--- config.mk ---
export PLATFORM = ihp-sg13g2
export DESIGN_NAME = addsub_result_stage
export DESIGN_NICKNAME = d
export VERILOG_FILES = /design/src/rtl/addsub_pkg.sv /design/src/rtl/addsub_flags.sv /design/src/rtl/addsub_result_stage.sv
export SDC_FILE = /design/constraint.sdc
export NUM_CORES = 1
export LEC_CHECK = 0
export BUFFER_PORTS_ARGS = -buffer_cell sg13g2_buf_2
export CAP_MARGIN = 5
export CELL_PAD_IN_SITES_DETAIL_PLACEMENT = 0
export CELL_PAD_IN_SITES_GLOBAL_PLACEMENT = 1
export CORE_MARGIN = 20
export CORE_UTILIZATION = 35
export DETAILED_ROUTE_END_ITERATION = 12
export PLACE_DENSITY_LB_ADDON = 0.2
export SYNTH_ARGS = -nofsm -noshare
export SYNTH_HDL_FRONTEND = slang
export SYNTH_SLANG_ARGS = --single-unit
--- constraint.sdc ---
create_clock -name clk -period 3.7 [get_ports clk]
set_clock_uncertainty 0.2 [all_clocks]
set_input_delay 0.185 -clock clk [delete_from_list [all_inputs] [get_ports clk]]
set_output_delay 0.185 -clock clk [all_outputs]
set_load 0.005 [all_outputs]
--- src/rtl/addsub_pkg.sv ---
// Shared definitions for the adder/subtractor result path and its flag consumers.
package addsub_pkg;

  localparam int unsigned ADDSUB_WIDTH = 32;
  localparam int unsigned ADDSUB_TAGW  = 5;
  localparam int unsigned NFLAGS       = 5;

  // Bit positions inside the {E,N,Z,C,V} flag vector.
  localparam int unsigned FLAG_V = 0;
  localparam int unsigned FLAG_C = 1;
  localparam int unsigned FLAG_Z = 2;
  localparam int unsigned FLAG_N = 3;
  localparam int unsigned FLAG_E = 4;

  // One buffered result as seen by the register-file write port.
  typedef struct packed {
    logic [ADDSUB_WIDTH-1:0] data;
    logic [ADDSUB_TAGW-1:0]  rd;
    logic [NFLAGS-1:0]       flags;
  } result_entry_t;

endpackage

--- src/rtl/addsub_flags.sv ---
// Condition flags and adder self-check for one add/subtract result.
module addsub_flags
  import addsub_pkg::*;
#(
  parameter int unsigned WIDTH = ADDSUB_WIDTH
) (
  input  logic [WIDTH-1:0]  a,
  input  logic [WIDTH-1:0]  b,
  input  logic              sub,
  input  logic [WIDTH-1:0]  f,
  output logic [NFLAGS-1:0] flags_c
);

  logic [WIDTH-1:0] bx;
  logic [WIDTH:0]   ref_sum;

  // Reference sum and flags; N/Z/V come from f so a faulty adder shows through.
  always_comb begin
    bx              = b ^ {WIDTH{sub}};
    ref_sum         = {1'b0, a} + {1'b0, bx} + (WIDTH+1)'(sub);
    flags_c         = '0;
    flags_c[FLAG_N] = f[WIDTH-1];
    flags_c[FLAG_Z] = (f == '0);
    flags_c[FLAG_C] = ref_sum[WIDTH];
    flags_c[FLAG_V] = (a[WIDTH-1] == bx[WIDTH-1]) && (f[WIDTH-1] != a[WIDTH-1]);
    flags_c[FLAG_E] = (f != ref_sum[WIDTH-1:0]);
  end

endmodule

--- src/rtl/addsub_result_stage.sv ---
// Result stage: flags each adder result, buffers it in a small FIFO and
// tracks sticky overflow/mismatch status and a retired-result count.
module addsub_result_stage
  import addsub_pkg::*;
#(
  parameter int unsigned WIDTH = ADDSUB_WIDTH,
  parameter int unsigned DEPTH = 2,
  parameter int unsigned TAGW  = ADDSUB_TAGW,
  parameter int unsigned CNTW  = 16
) (
  input  logic              clk,
  input  logic              rst_n,
  input  logic              in_valid,
  output logic              in_ready,
  input  logic [WIDTH-1:0]  in_a,
  input  logic [WIDTH-1:0]  in_b,
  input  logic              in_sub,
  input  logic [WIDTH-1:0]  in_f,
  input  logic [TAGW-1:0]   in_rd,
  output logic              out_valid,
  input  logic              out_ready,
  output logic [WIDTH-1:0]  out_data,
  output logic [TAGW-1:0]   out_rd,
  output logic [NFLAGS-1:0] out_flags,
  output logic              sticky_v,
  output logic              sticky_e,
  input  logic              clr_sticky,
  output logic [CNTW-1:0]   retired
);

  localparam int unsigned PTRW  = (DEPTH > 1) ? $clog2(DEPTH) : 1;
  localparam int unsigned CNTBW = $clog2(DEPTH + 1);

  logic [NFLAGS-1:0] in_flags_c;
  result_entry_t     in_entry;
  result_entry_t     mem [DEPTH];
  result_entry_t     head_q, head_n;
  logic [PTRW-1:0]   wr_ptr, wr_ptr_n, rd_ptr, rd_ptr_n;
  logic [CNTBW-1:0]  count, count_n;
  logic              in_ready_n, out_valid_n;
  logic              sticky_v_n, sticky_e_n;
  logic [CNTW-1:0]   retired_n;
  logic              push, pop;

  addsub_flags #(.WIDTH(WIDTH)) u_flags (
    .a       (in_a),
    .b       (in_b),
    .sub     (in_sub),
    .f       (in_f),
    .flags_c (in_flags_c)
  );

  assign in_entry  = '{data: in_f, rd: in_rd, flags: in_flags_c};
  assign out_data  = head_q.data;
  assign out_rd    = head_q.rd;
  assign out_flags = head_q.flags;

  // Next-state for pointers, occupancy, head register, sticky bits and counter.
  always_comb begin
    push        = in_valid && in_ready;
    pop         = out_valid && out_ready;
    wr_ptr_n    = wr_ptr;
    rd_ptr_n    = rd_ptr;
    count_n     = count;
    head_n      = head_q;
    retired_n   = retired;
    if (push) wr_ptr_n = wr_ptr + PTRW'(1);
    if (pop) begin
      rd_ptr_n  = rd_ptr + PTRW'(1);
      retired_n = retired + CNTW'(1);
    end
    if (push && !pop)      count_n = count + CNTBW'(1);
    else if (pop && !push) count_n = count - CNTBW'(1);
    // New head is either the slot being written this cycle or already stored.
    if (pop || (push && count == '0)) begin
      if (push && wr_ptr == rd_ptr_n) head_n = in_entry;
      else                            head_n = mem[rd_ptr_n];
    end
    in_ready_n  = (count_n != CNTBW'(DEPTH));
    out_valid_n = (count_n != '0);
    sticky_v_n  = (push && in_flags_c[FLAG_V]) || (sticky_v && !clr_sticky);
    sticky_e_n  = (push && in_flags_c[FLAG_E]) || (sticky_e && !clr_sticky);
  end

  // Control and head state; reset discards every buffered entry.
  always_ff @(posedge clk or negedge rst_n) begin
    if (!rst_n) begin
      wr_ptr    <= '0;
      rd_ptr    <= '0;
      count     <= '0;
      head_q    <= '0;
      in_ready  <= 1'b1;
      out_valid <= 1'b0;
      sticky_v  <= 1'b0;
      sticky_e  <= 1'b0;
      retired   <= '0;
    end else begin
      wr_ptr    <= wr_ptr_n;
      rd_ptr    <= rd_ptr_n;
      count     <= count_n;
      head_q    <= head_n;
      in_ready  <= in_ready_n;
      out_valid <= out_valid_n;
      sticky_v  <= sticky_v_n;
      sticky_e  <= sticky_e_n;
      retired   <= retired_n;
    end
  end

  // Entry storage; contents are only meaningful while counted as occupied.
  always_ff @(posedge clk) begin
    if (push) mem[wr_ptr] <= in_entry;
  end

endmodule

==> results of run 1 <==
==> cells by family after synthesis <==
group | Yosys count
AO/OA/AOI/OAI | 359
XOR/XNOR | 141
buffers and inverters | 171
flip-flops | 147
multiplexers | 92
other | 1
AND/OR/NAND/NOR | 542
==> routing by layer <==
layer | up-vias | wire [µm]
Metal1 | 5732 | -
Metal2 | 4913 | 27150
Metal3 | 156 | 23060
Metal4 | 0 | 792
Metal5 | - | 0
==> synth_stat cells (all sizes together) <==
library cell	count
a21oi	147
or3	11
or2	19
inv	45
xnor2	104
a221oi	23
xor2	37
a22oi	43
nand2b	44
tiehi	1
nor3	26
mux2	91
o21ai	109
nand3	42
nor2	98
a21o	37
mux4	1
and2	75
nor2b	47
nand4	27
or4	2
nor4	19
buf	126
and3	7
nand3b	9
dfrbpq	147
and4	4
nand2	112
==> path summary, 6_finish.rpt <==
path                                        from                        to  slack (ns)  depth (start not counted)
max in group asynchronous                  rst_n  out_data[23]$_DFFE_PN0P_        2.08                          6
setup / recovery                        in_f[17]       mem[1][4]$_DFFE_PP_        0.65                         14
hold / removal                          in_a[31]       mem[1][1]$_DFFE_PP_        0.05                          4
setup reg to reg             out_valid$_DFF_PN0_   retired[15]$_DFFE_PN0P_        1.52                         12
hold reg to reg            out_rd[2]$_DFFE_PN0P_     out_rd[2]$_DFFE_PN0P_        0.08                          2
min in group asynchronous                  rst_n   retired[15]$_DFFE_PN0P_        0.25                          2
==> flip-flops by register name, summed over array words and instances, names as in the netlist, 2 cells and up <==
| name | count |
|---|---|
| mem | 82 |
| count | 2 |
| out_rd | 5 |
| out_data | 31 |
| out_flags | 5 |
| retired | 16 |
==> final cells by class <==
cell class                 instances  area share, %
inverter                          45         0.9845
sequential                       147          28.95
timing repair buffer             331          12.45
clock inverter                    13         0.2844
tie                               82          2.392
multi-input combinational       1134          48.90
clock buffer                      49          6.046
==> where the power goes <==
| group | internal (mW) | switching, mW |
|---|---|---|
| registers | 3.11 | 0.222 |
| logic | 1.10 | 1.26 |
| clock network | 1.29 | 0.568 |
| total | 5.50 | 2.05 |
==> worst register-to-register path: stages (launching register included) <==
cell and delay, ns:
dfrbpq_1 0.19, and2_1 0.17, nand3_1 0.15, nor2_1 0.15, nand3_1 0.15, nor2_1 0.15, nand3_1 0.16, nor2_1 0.12
and2_1 0.14, and3_1 0.16, and2_1 0.13, nand3_1 0.10, xnor2_1 0.10
==> impl_metrics.ini, run 1 <==
[run_status]
outcome = finished, violations left
failed_checks = fanout limit

[layout]
final_nets = 1897
final_common_cell = buf_2
syn_to_final_growth_pct = 18.55
final_cell_mix = 173 x buf_2, 147 x dfrbpq_1, 146 x a21oi_1
final_cells = 1801
diodes = 0
multiInputGateArea_mm2 = 0.01217
seq_area_mm2 = 0.007201
fillers = 3750
fin_area_mm2 = 0.02488
fin_util_pct = 42.09
layout-drive-gt1-share_pct = 13.49

[routing]
drt-initial-drc-count = 469
detail-route-antenna-nets = 0
vias = 10800
routed_wl_um = 51010
drtPass1Iterations = 4
drc = 0
post_drt_via_cell_ratio = 5.997
wire_per_inst_um = 28.32

[global_route]
grt_util_metal3_pct = 13.09
grt_pass1_vias = 11120
antenna_found_initial = 0
busiest_layer = Metal2
track_usage_pct = 8.062
grt_pass1_wl_um = 76810
gr-usage-metal4_pct = 0
grt_overflow_total = 0
grt_max_degree = 17
grt_use_metal2_pct = 19.85

[synth]
synth_cells = 1453
syn_avg_cell_area_um2 = 14.44
synth_comb_area_leader = simple AND/OR/NAND/NOR gates
ys_warn_count = 1
synth_compound_area_share_pct = 17.16
synth_top_area_cell = dfrbpq_1
synth-seq-area-share_pct = 34.32
synthSimpleGateAreaFrac_pct = 22.97
synthMuxAreaShare_pct = 8.076
ys_types = 45
synth_area_mm2 = 0.02099
yosysTopAreaCellShare_pct = 34.32
synth_xor_area_share_pct = 9.753
synth_area_leaders = dfrbpq_1 34%, mux2_1 7.6%, xnor2_1 7.2%, a21oi_1 6.3%, o21ai_1 4.7%
synth.ff_latch_count = 147

[job]
maxCapViolations = 0

[floorplan]
die_height_um = 284.9
io_pins = 169
dieArea_mm2 = 0.08115
die_x_um = 284.9
fp-row-count = 64
core-area_mm2 = 0.05911
start_util_pct = 35.50
taps = 0

[clock_tree]
holdBufCountCts = 42
cts_root_buf = buf_8
cts_buffers = 49
clk_latency_ns = 0.37
path_clk_slew_ns = 0.03
cts_tree = done
clkSinkCount = 147
cts_htree_levels = 5
cts.path.max_buffers = 3
cts_setup_buffers = 0
cts_resized = 0

[timing]
hold_viol = 0
worstMarginPinSlew_ns = 0.4009
max_freq_mhz = 327.7
slew_headroom_pct = 84.01
slew_viol_final = 0
holdWs_ns = 0.05182
drv_fanout = 1
finalSetupViolCount = 0
min_period_ns = 3.052
finalCritPeriodShare_pct = 82.48
finalSetupTns_ns = 0
worst_slack_ns = 0.6481
rsz0062_at_grt = no

[setup_path]
cp.required_ns = 3.75
max_stage_delay_ns = 0.37
path_max_fanout = 6
critPathBufInv = 2
cp_slowest_cell = dlygate4sd3_1
arrival_ns = 3.10
critPathKind = input pin to flip-flop
crit_path_end_kind = flip-flop
startpoint_type = input pin
cpLargestDelayFamily = simple AND/OR/NAND/NOR gates
path_cells = dlygate4sd3_1 -> buf_2 -> xnor2_1 -> mux4_1 -> nor4_1 -> nand4_1 -> nand3b_1 -> nor4_2 -> nand4_1 -> nor4_2 -> nand4_1 -> nor4_2 -> nand2_2 -> mux2_1

[placement]
hpwl_um = 41970
placed_cell_area_mm2 = 0.02262
dpl.cell_count = 1697
pre_cts_slack_ns = 0.3352
port_buffers = 168
gp_congestion = 0.5188

[pwr]
powerDensity_mw_per_mm2 = 303.8
leakage_nw = 2267
peakVddDrop_v = 0.003909
total_power_mw = 7.559

[worst_hold_path]
hold_path.class = input pin to flip-flop
Power figures use the tool's default switching activity.
==> run 2: changes to the inputs <==
==> constraint.sdc (replaced) <==
create_clock -name clk -period 2.7 [get_ports clk]
set_clock_uncertainty 0.2 [all_clocks]
set_input_delay 0.135 -clock clk [delete_from_list [all_inputs] [get_ports clk]]
set_output_delay 0.135 -clock clk [all_outputs]
set_load 0.005 [all_outputs]
==> run 2 against run 1 <==
Against the previous run: the run still ends with fanout limit unresolved; clock power is 37% higher; global-route usage up 0.50 points; flip-flop and latch count did not move; count of clock-buffer cells in the layout stayed put; critical path depth rose by 2; critical endpoint unchanged; highest routed layer unchanged.
==> impl_metrics.ini, run 2 (synthesis results as in run 1) <==
[global_route]
busiest_layer = Metal2
antenna_found_initial = 0
grt_overflow_total = 0
track_usage_pct = 8.562
grt_pass1_vias = 12010
grt_util_metal3_pct = 14.18
grt_max_degree = 17
grt_use_metal2_pct = 20.59
grt_pass1_wl_um = 81250
gr-usage-metal4_pct = 0.1441

[routing]
wire_per_inst_um = 25.65
drt-initial-drc-count = 425
vias = 11730
routed_wl_um = 53590
detail-route-antenna-nets = 0
drtPass1Iterations = 4
post_drt_via_cell_ratio = 5.615
drc = 0

[worst_hold_path]
hold_path.class = input pin to flip-flop

[timing]
worst_slack_ns = 0.1061
slew_viol_final = 0
drv_fanout = 1
max_freq_mhz = 385.5
finalSetupTns_ns = 0
rsz0062_at_grt = yes
hold_viol = 0
slew_headroom_pct = 80.70
min_period_ns = 2.594
worstMarginPinSlew_ns = 0.4839
finalCritPeriodShare_pct = 96.07
finalSetupViolCount = 0
holdWs_ns = 0.03206

[setup_path]
reg2reg_slack_ns = 0.52
startpoint_type = input pin
critPathKind = input pin to flip-flop
crit_path_end_kind = flip-flop
arrival_ns = 2.64
cp.required_ns = 2.75
path_max_fanout = 3

[pwr]
seq_power_share_pct = 43.3
p_sw_share_pct = 27.21
p_int_mw = 7.693
powerDensity_mw_per_mm2 = 384.9
peakVddDrop_v = 0.009943
clock_power_share_pct = 24.0
total_power_mw = 10.57
p_comb_share_pct = 32.7
power_switching_mw = 2.877
leakage_nw = 2142

[floorplan]
taps = 0
die_height_um = 284.9
core-area_mm2 = 0.05911
dieArea_mm2 = 0.08115
die_x_um = 284.9
fp-row-count = 64
io_pins = 169
start_util_pct = 35.50

[placement]
dpl.cell_count = 1972
hpwl_um = 44750
pre_cts_slack_ns = -0.4129
gp_congestion = 0.5162
port_buffers = 168

[run_status]
outcome = finished, violations left
failed_checks = fanout limit

[job]
maxCapViolations = 0

[clock_tree]
cts.path.max_buffers = 3
cts_root_buf = buf_8
cts_buffers = 49
cts_htree_levels = 5
clk_latency_ns = 0.36
clkSinkCount = 147
path_clk_slew_ns = 0.03
cts_tree = done

[layout]
syn_to_final_growth_pct = 30.88
final_cell_mix = 349 x buf_1, 208 x buf_2, 147 x dfrbpq_1
final_common_cell = buf_1
layout-drive-gt1-share_pct = 15.03
multiInputGateArea_mm2 = 0.01226
fillers = 3618
final_cells = 2089
largest_register_ffs = 82
seq_area_mm2 = 0.007201
final_nets = 2185
largest_register = mem
diodes = 0
[run 2: cell count changes in the layout (fill, tap and decap cells not counted), moves of 4 or more]
cell | before | now
buf_1 | 116 | 349
buf_2 | 173 | 208
buf_8 | 33 | 45
buf_4 | 0 | 7
dlygate4sd3_1 | 42 | 37
nor4_1 | 16 | 11
nor4_2 | 3 | 8
a21oi_1 | 146 | 142
a21oi_2 | 1 | 5
[run 2: worst max-delay path, cell delays in order]
cell           delay, ns
dlygate4sd3_1       0.36
buf_2               0.11
xnor2_1             0.11
xnor2_1             0.11
xnor2_1             0.14
nor4_2              0.19
nand4_1             0.14
nand3b_1            0.16
nor4_2              0.11
nand4_1             0.17
nor4_2              0.20
nand4_1             0.16
nor4_2              0.20
buf_2               0.14
nand2_2             0.07
mux2_1              0.13
[run 2: layer usage]
layer   share of wire (%)  vias up  wire [µm]
Metal3                 46      155      24600
Metal1                  -     6320          -
Metal4                2.0        0       1060
Metal5                  0        -          0
Metal2                 52     5254      27930
[run 2: worst paths after layout]
kind / cells past startpoint / endpoint / startpoint
worst min register to register: 1 / retired[15]$_DFFE_PN0P_ / retired[15]$_DFFE_PN0P_
max in group asynchronous: 5 / out_data[29]$_DFFE_PN0P_ / rst_n
worst min-delay path: 3 / mem[1][23]$_DFFE_PP_ / in_f[13]
min in group asynchronous: 2 / retired[15]$_DFFE_PN0P_ / rst_n
worst max-delay path: 16 / mem[1][4]$_DFFE_PP_ / in_f[1]
worst max register to register: 12 / retired[15]$_DFFE_PN0P_ / out_valid$_DFF_PN0_
[run 2: through the flow]
| step | util, % | area, µm² |
|---|---|---|
| 2_1_floorplan | - | 21570 |
| 4_1_cts | 45.91 | 27140 |
| 6_report | 46.47 | 27460 |
| 5_1_grt | 46.47 | 27460 |
| 3_5_place_dp | 42.11 | 24890 |
| 3_3_place_gp | 42.11 | 24890 |
[run 2: layout make-up]
cell class | count | share of cell area [%]
inverters | 45 | 0.8919
clock inverters | 13 | 0.2576
tie cells | 82 | 2.167
flip-flops and latches | 147 | 26.22
repair buffers | 619 | 20.35
multi-input cells | 1134 | 44.64
clock buffers | 49 | 5.477
[run 2: timing repair]
action,4_1_cts,5_1_grt
pin swaps,2,39
gates cloned,0,0
setup buffers,1,15
resized for setup,1,41
setup endpoints to repair,3,4
hold endpoints to repair,120,0
hold buffers,40,0
[run 2: power groups by stage]
stage	clock network (mW)	logic [mW]	registers, mW
5_1_grt	2.67	3.87	4.66
3_5_place_dp	0	3.39	4.61
2_1_floorplan	0	2.26	4.52
6_report	2.54	3.46	4.58
4_1_cts	2.56	3.46	4.60
3_3_place_gp	0	3.37	4.59
==> run 3: changes to the inputs <==
==> constraint.sdc (replaced) <==
create_clock -name clk -period 2.4 [get_ports clk]
set_clock_uncertainty 0.2 [all_clocks]
set_input_delay 0.12 -clock clk [delete_from_list [all_inputs] [get_ports clk]]
set_output_delay 0.12 -clock clk [all_outputs]
set_load 0.005 [all_outputs]
==> run 3 against run 2 <==
Against the previous run: the flow finishes with violations (fanout limit, setup timing); final cell count up 5.2%; count of clock-buffer cells in the layout did not move; utilization up 1.7 points; non-clock buffer count increased by 109; first-iteration DRC count grew 30%; global-route usage rose by 0.29 points; critical path type unchanged; critical endpoint is now mem[0][4]$_DFFE_PP_; largest cell class unchanged; highest routed layer unchanged.
==> impl_metrics.ini, run 3 (synthesis results as in run 1) <==
[routing]
drt-metal2-wl_um = 26560
metal4WireLength_um = 711
drt-initial-drc-count = 553
drc = 0
detail-route-antenna-nets = 0
wire_per_inst_um = 24.90
routed_wl_um = 54730
drtPass1Iterations = 4
post_drt_via_cell_ratio = 5.500
vias = 12090
wl_metal3_um = 27460

[setup_path]
timing.rr.start = out_valid$_DFF_PN0_
reg2reg_depth = 12
cp.required_ns = 2.46
crit_path_start = in_sub
r2r-end = retired[15]$_DFFE_PN0P_
crit_path_end_kind = flip-flop
arrival_ns = 2.47
reg2reg_slack_ns = 0.36
startpoint_type = input pin
path_max_fanout = 8
critPathKind = input pin to flip-flop

[timing]
min_period_ns = 2.411
worstMarginPinSlew_ns = 0.3590
finalSetupViolCount = 3
drv_fanout = 1
max_freq_mhz = 414.7
finalCritPeriodShare_pct = 100.5
holdWs_ns = 0.03384
worst_slack_ns = -0.01129
slew_headroom_pct = 85.68
rsz0062_at_grt = yes
hold_viol = 0
slew_viol_final = 0

[layout]
largest_register = mem
final_common_cell = buf_1
multiInputGateArea_mm2 = 0.01226
diodes = 0
final_cell_mix = 444 x buf_1, 210 x buf_2, 147 x dfrbpq_1
seq_area_mm2 = 0.007201
fin_area_mm2 = 0.02846
syn_to_final_growth_pct = 35.60
final_nets = 2294
layout-drive-gt1-share_pct = 14.74
fillers = 3648
fin_util_pct = 48.14
largest_register_ffs = 82

[floorplan]
taps = 0
start_util_pct = 35.50
fp-row-count = 64
dieArea_mm2 = 0.08115
io_pins = 169
die_x_um = 284.9
core-area_mm2 = 0.05911
die_height_um = 284.9

[global_route]
grt_pass1_wl_um = 83950
busiest_layer = Metal2
track_usage_pct = 8.852
grt_use_metal2_pct = 19.58
grt_util_metal3_pct = 16.06
antenna_found_initial = 0
grt_max_degree = 17
gr-usage-metal4_pct = 0.06939
grt_pass1_vias = 12700
grt_overflow_total = 0

[placement]
port_buffers = 168
pre_cts_slack_ns = -0.4970
placed_cell_area_mm2 = 0.02561
gp_congestion = 0.5265
hpwl_um = 45730

[worst_hold_path]
hp-start = in_a[30]
worstHoldPathCells = 5
hold_path.class = input pin to flip-flop
hold_end = out_flags[4]$_DFFE_PN0P_

[clock_tree]
cts_htree_levels = 5
cts_tree = done
clk_latency_ns = 0.38
cts_buffers = 49
cts.path.max_buffers = 3
clkSinkCount = 147
cts_root_buf = buf_8
path_clk_slew_ns = 0.03

[pwr]
total_power_mw = 12.03
peakVddDrop_v = 0.01417
leakage_nw = 2074
powerDensity_mw_per_mm2 = 422.8

[run_status]
failed_checks = fanout limit, setup timing
outcome = finished, violations left

[job]
maxCapViolations = 0
## run 3: worst max path at each step
stage	endpoint	slack, ns	cells after the start
floorplan	sticky_e$_DFF_PN0_	0.001	18
global route	mem[1][4]$_DFFE_PP_	-0.13	18
global placement	sticky_e$_DFF_PN0_	-0.50	17
finish	mem[0][4]$_DFFE_PP_	-0.01	24
CTS	mem[0][4]$_DFFE_PP_	-0.01	16
detailed placement	sticky_e$_DFF_PN0_	-0.50	17
## run 3: power breakdown
group          internal, mW  switching [mW]
Clock                  1.99           0.867
Sequential             4.80           0.345
Combinational          1.99            2.04
## run 3: routing by layer
layer   share of wire, %  vias to the layer above
Metal5                 0                        -
Metal4               1.3                        0
Metal3                50                      143
Metal2                49                     5420
Metal1                 -                     6525
## run 3: what timing repair did
| action | 4_1_cts | 5_1_grt |
|---|---|---|
| hold buffers | 43 | 0 |
| resized for setup | 14 | 23 |
| endpoints found under the hold margin | 147 | 0 |
| setup endpoints to repair | 5 | 7 |
| gates cloned | 0 | 0 |
| pin swaps | 29 | 40 |
| setup buffers | 20 | 11 |
## run 3: critical path, cell delays in order
cell      delay, ns
buf_8          0.08
inv_1          0.07
buf_8          0.11
buf_8          0.09
a21oi_1        0.04
a21o_1         0.13
a221oi_1       0.26
a21oi_2        0.12
buf_1          0.09
buf_1          0.06
buf_1          0.06
buf_1          0.07
buf_1          0.06
buf_1          0.06
buf_1          0.08
buf_1          0.07
buf_1          0.06
buf_1          0.06
buf_1          0.06
a221oi_1       0.14
nand4_1        0.17
nor4_2         0.16
nand2_2        0.10
mux2_1         0.12
## run 3: cell type report
cell class / instances / share of cell area (%)
multi-input combinational: 1134 / 43.10
clock buffer: 49 / 5.286
inverter: 45 / 0.8608
sequential: 147 / 25.31
clock inverter: 13 / 0.2487
timing repair buffer: 728 / 23.11
tie: 82 / 2.091
## run 3: per-stage QoR
step	setup TNS, ns	cells
2_1_floorplan	0	1534
3_3_place_gp	-2.906	2062
3_5_place_dp	-3.107	2062
4_1_cts	-0.03913	2187
5_1_grt	-0.6234	2198
6_report	-0.03042	2198
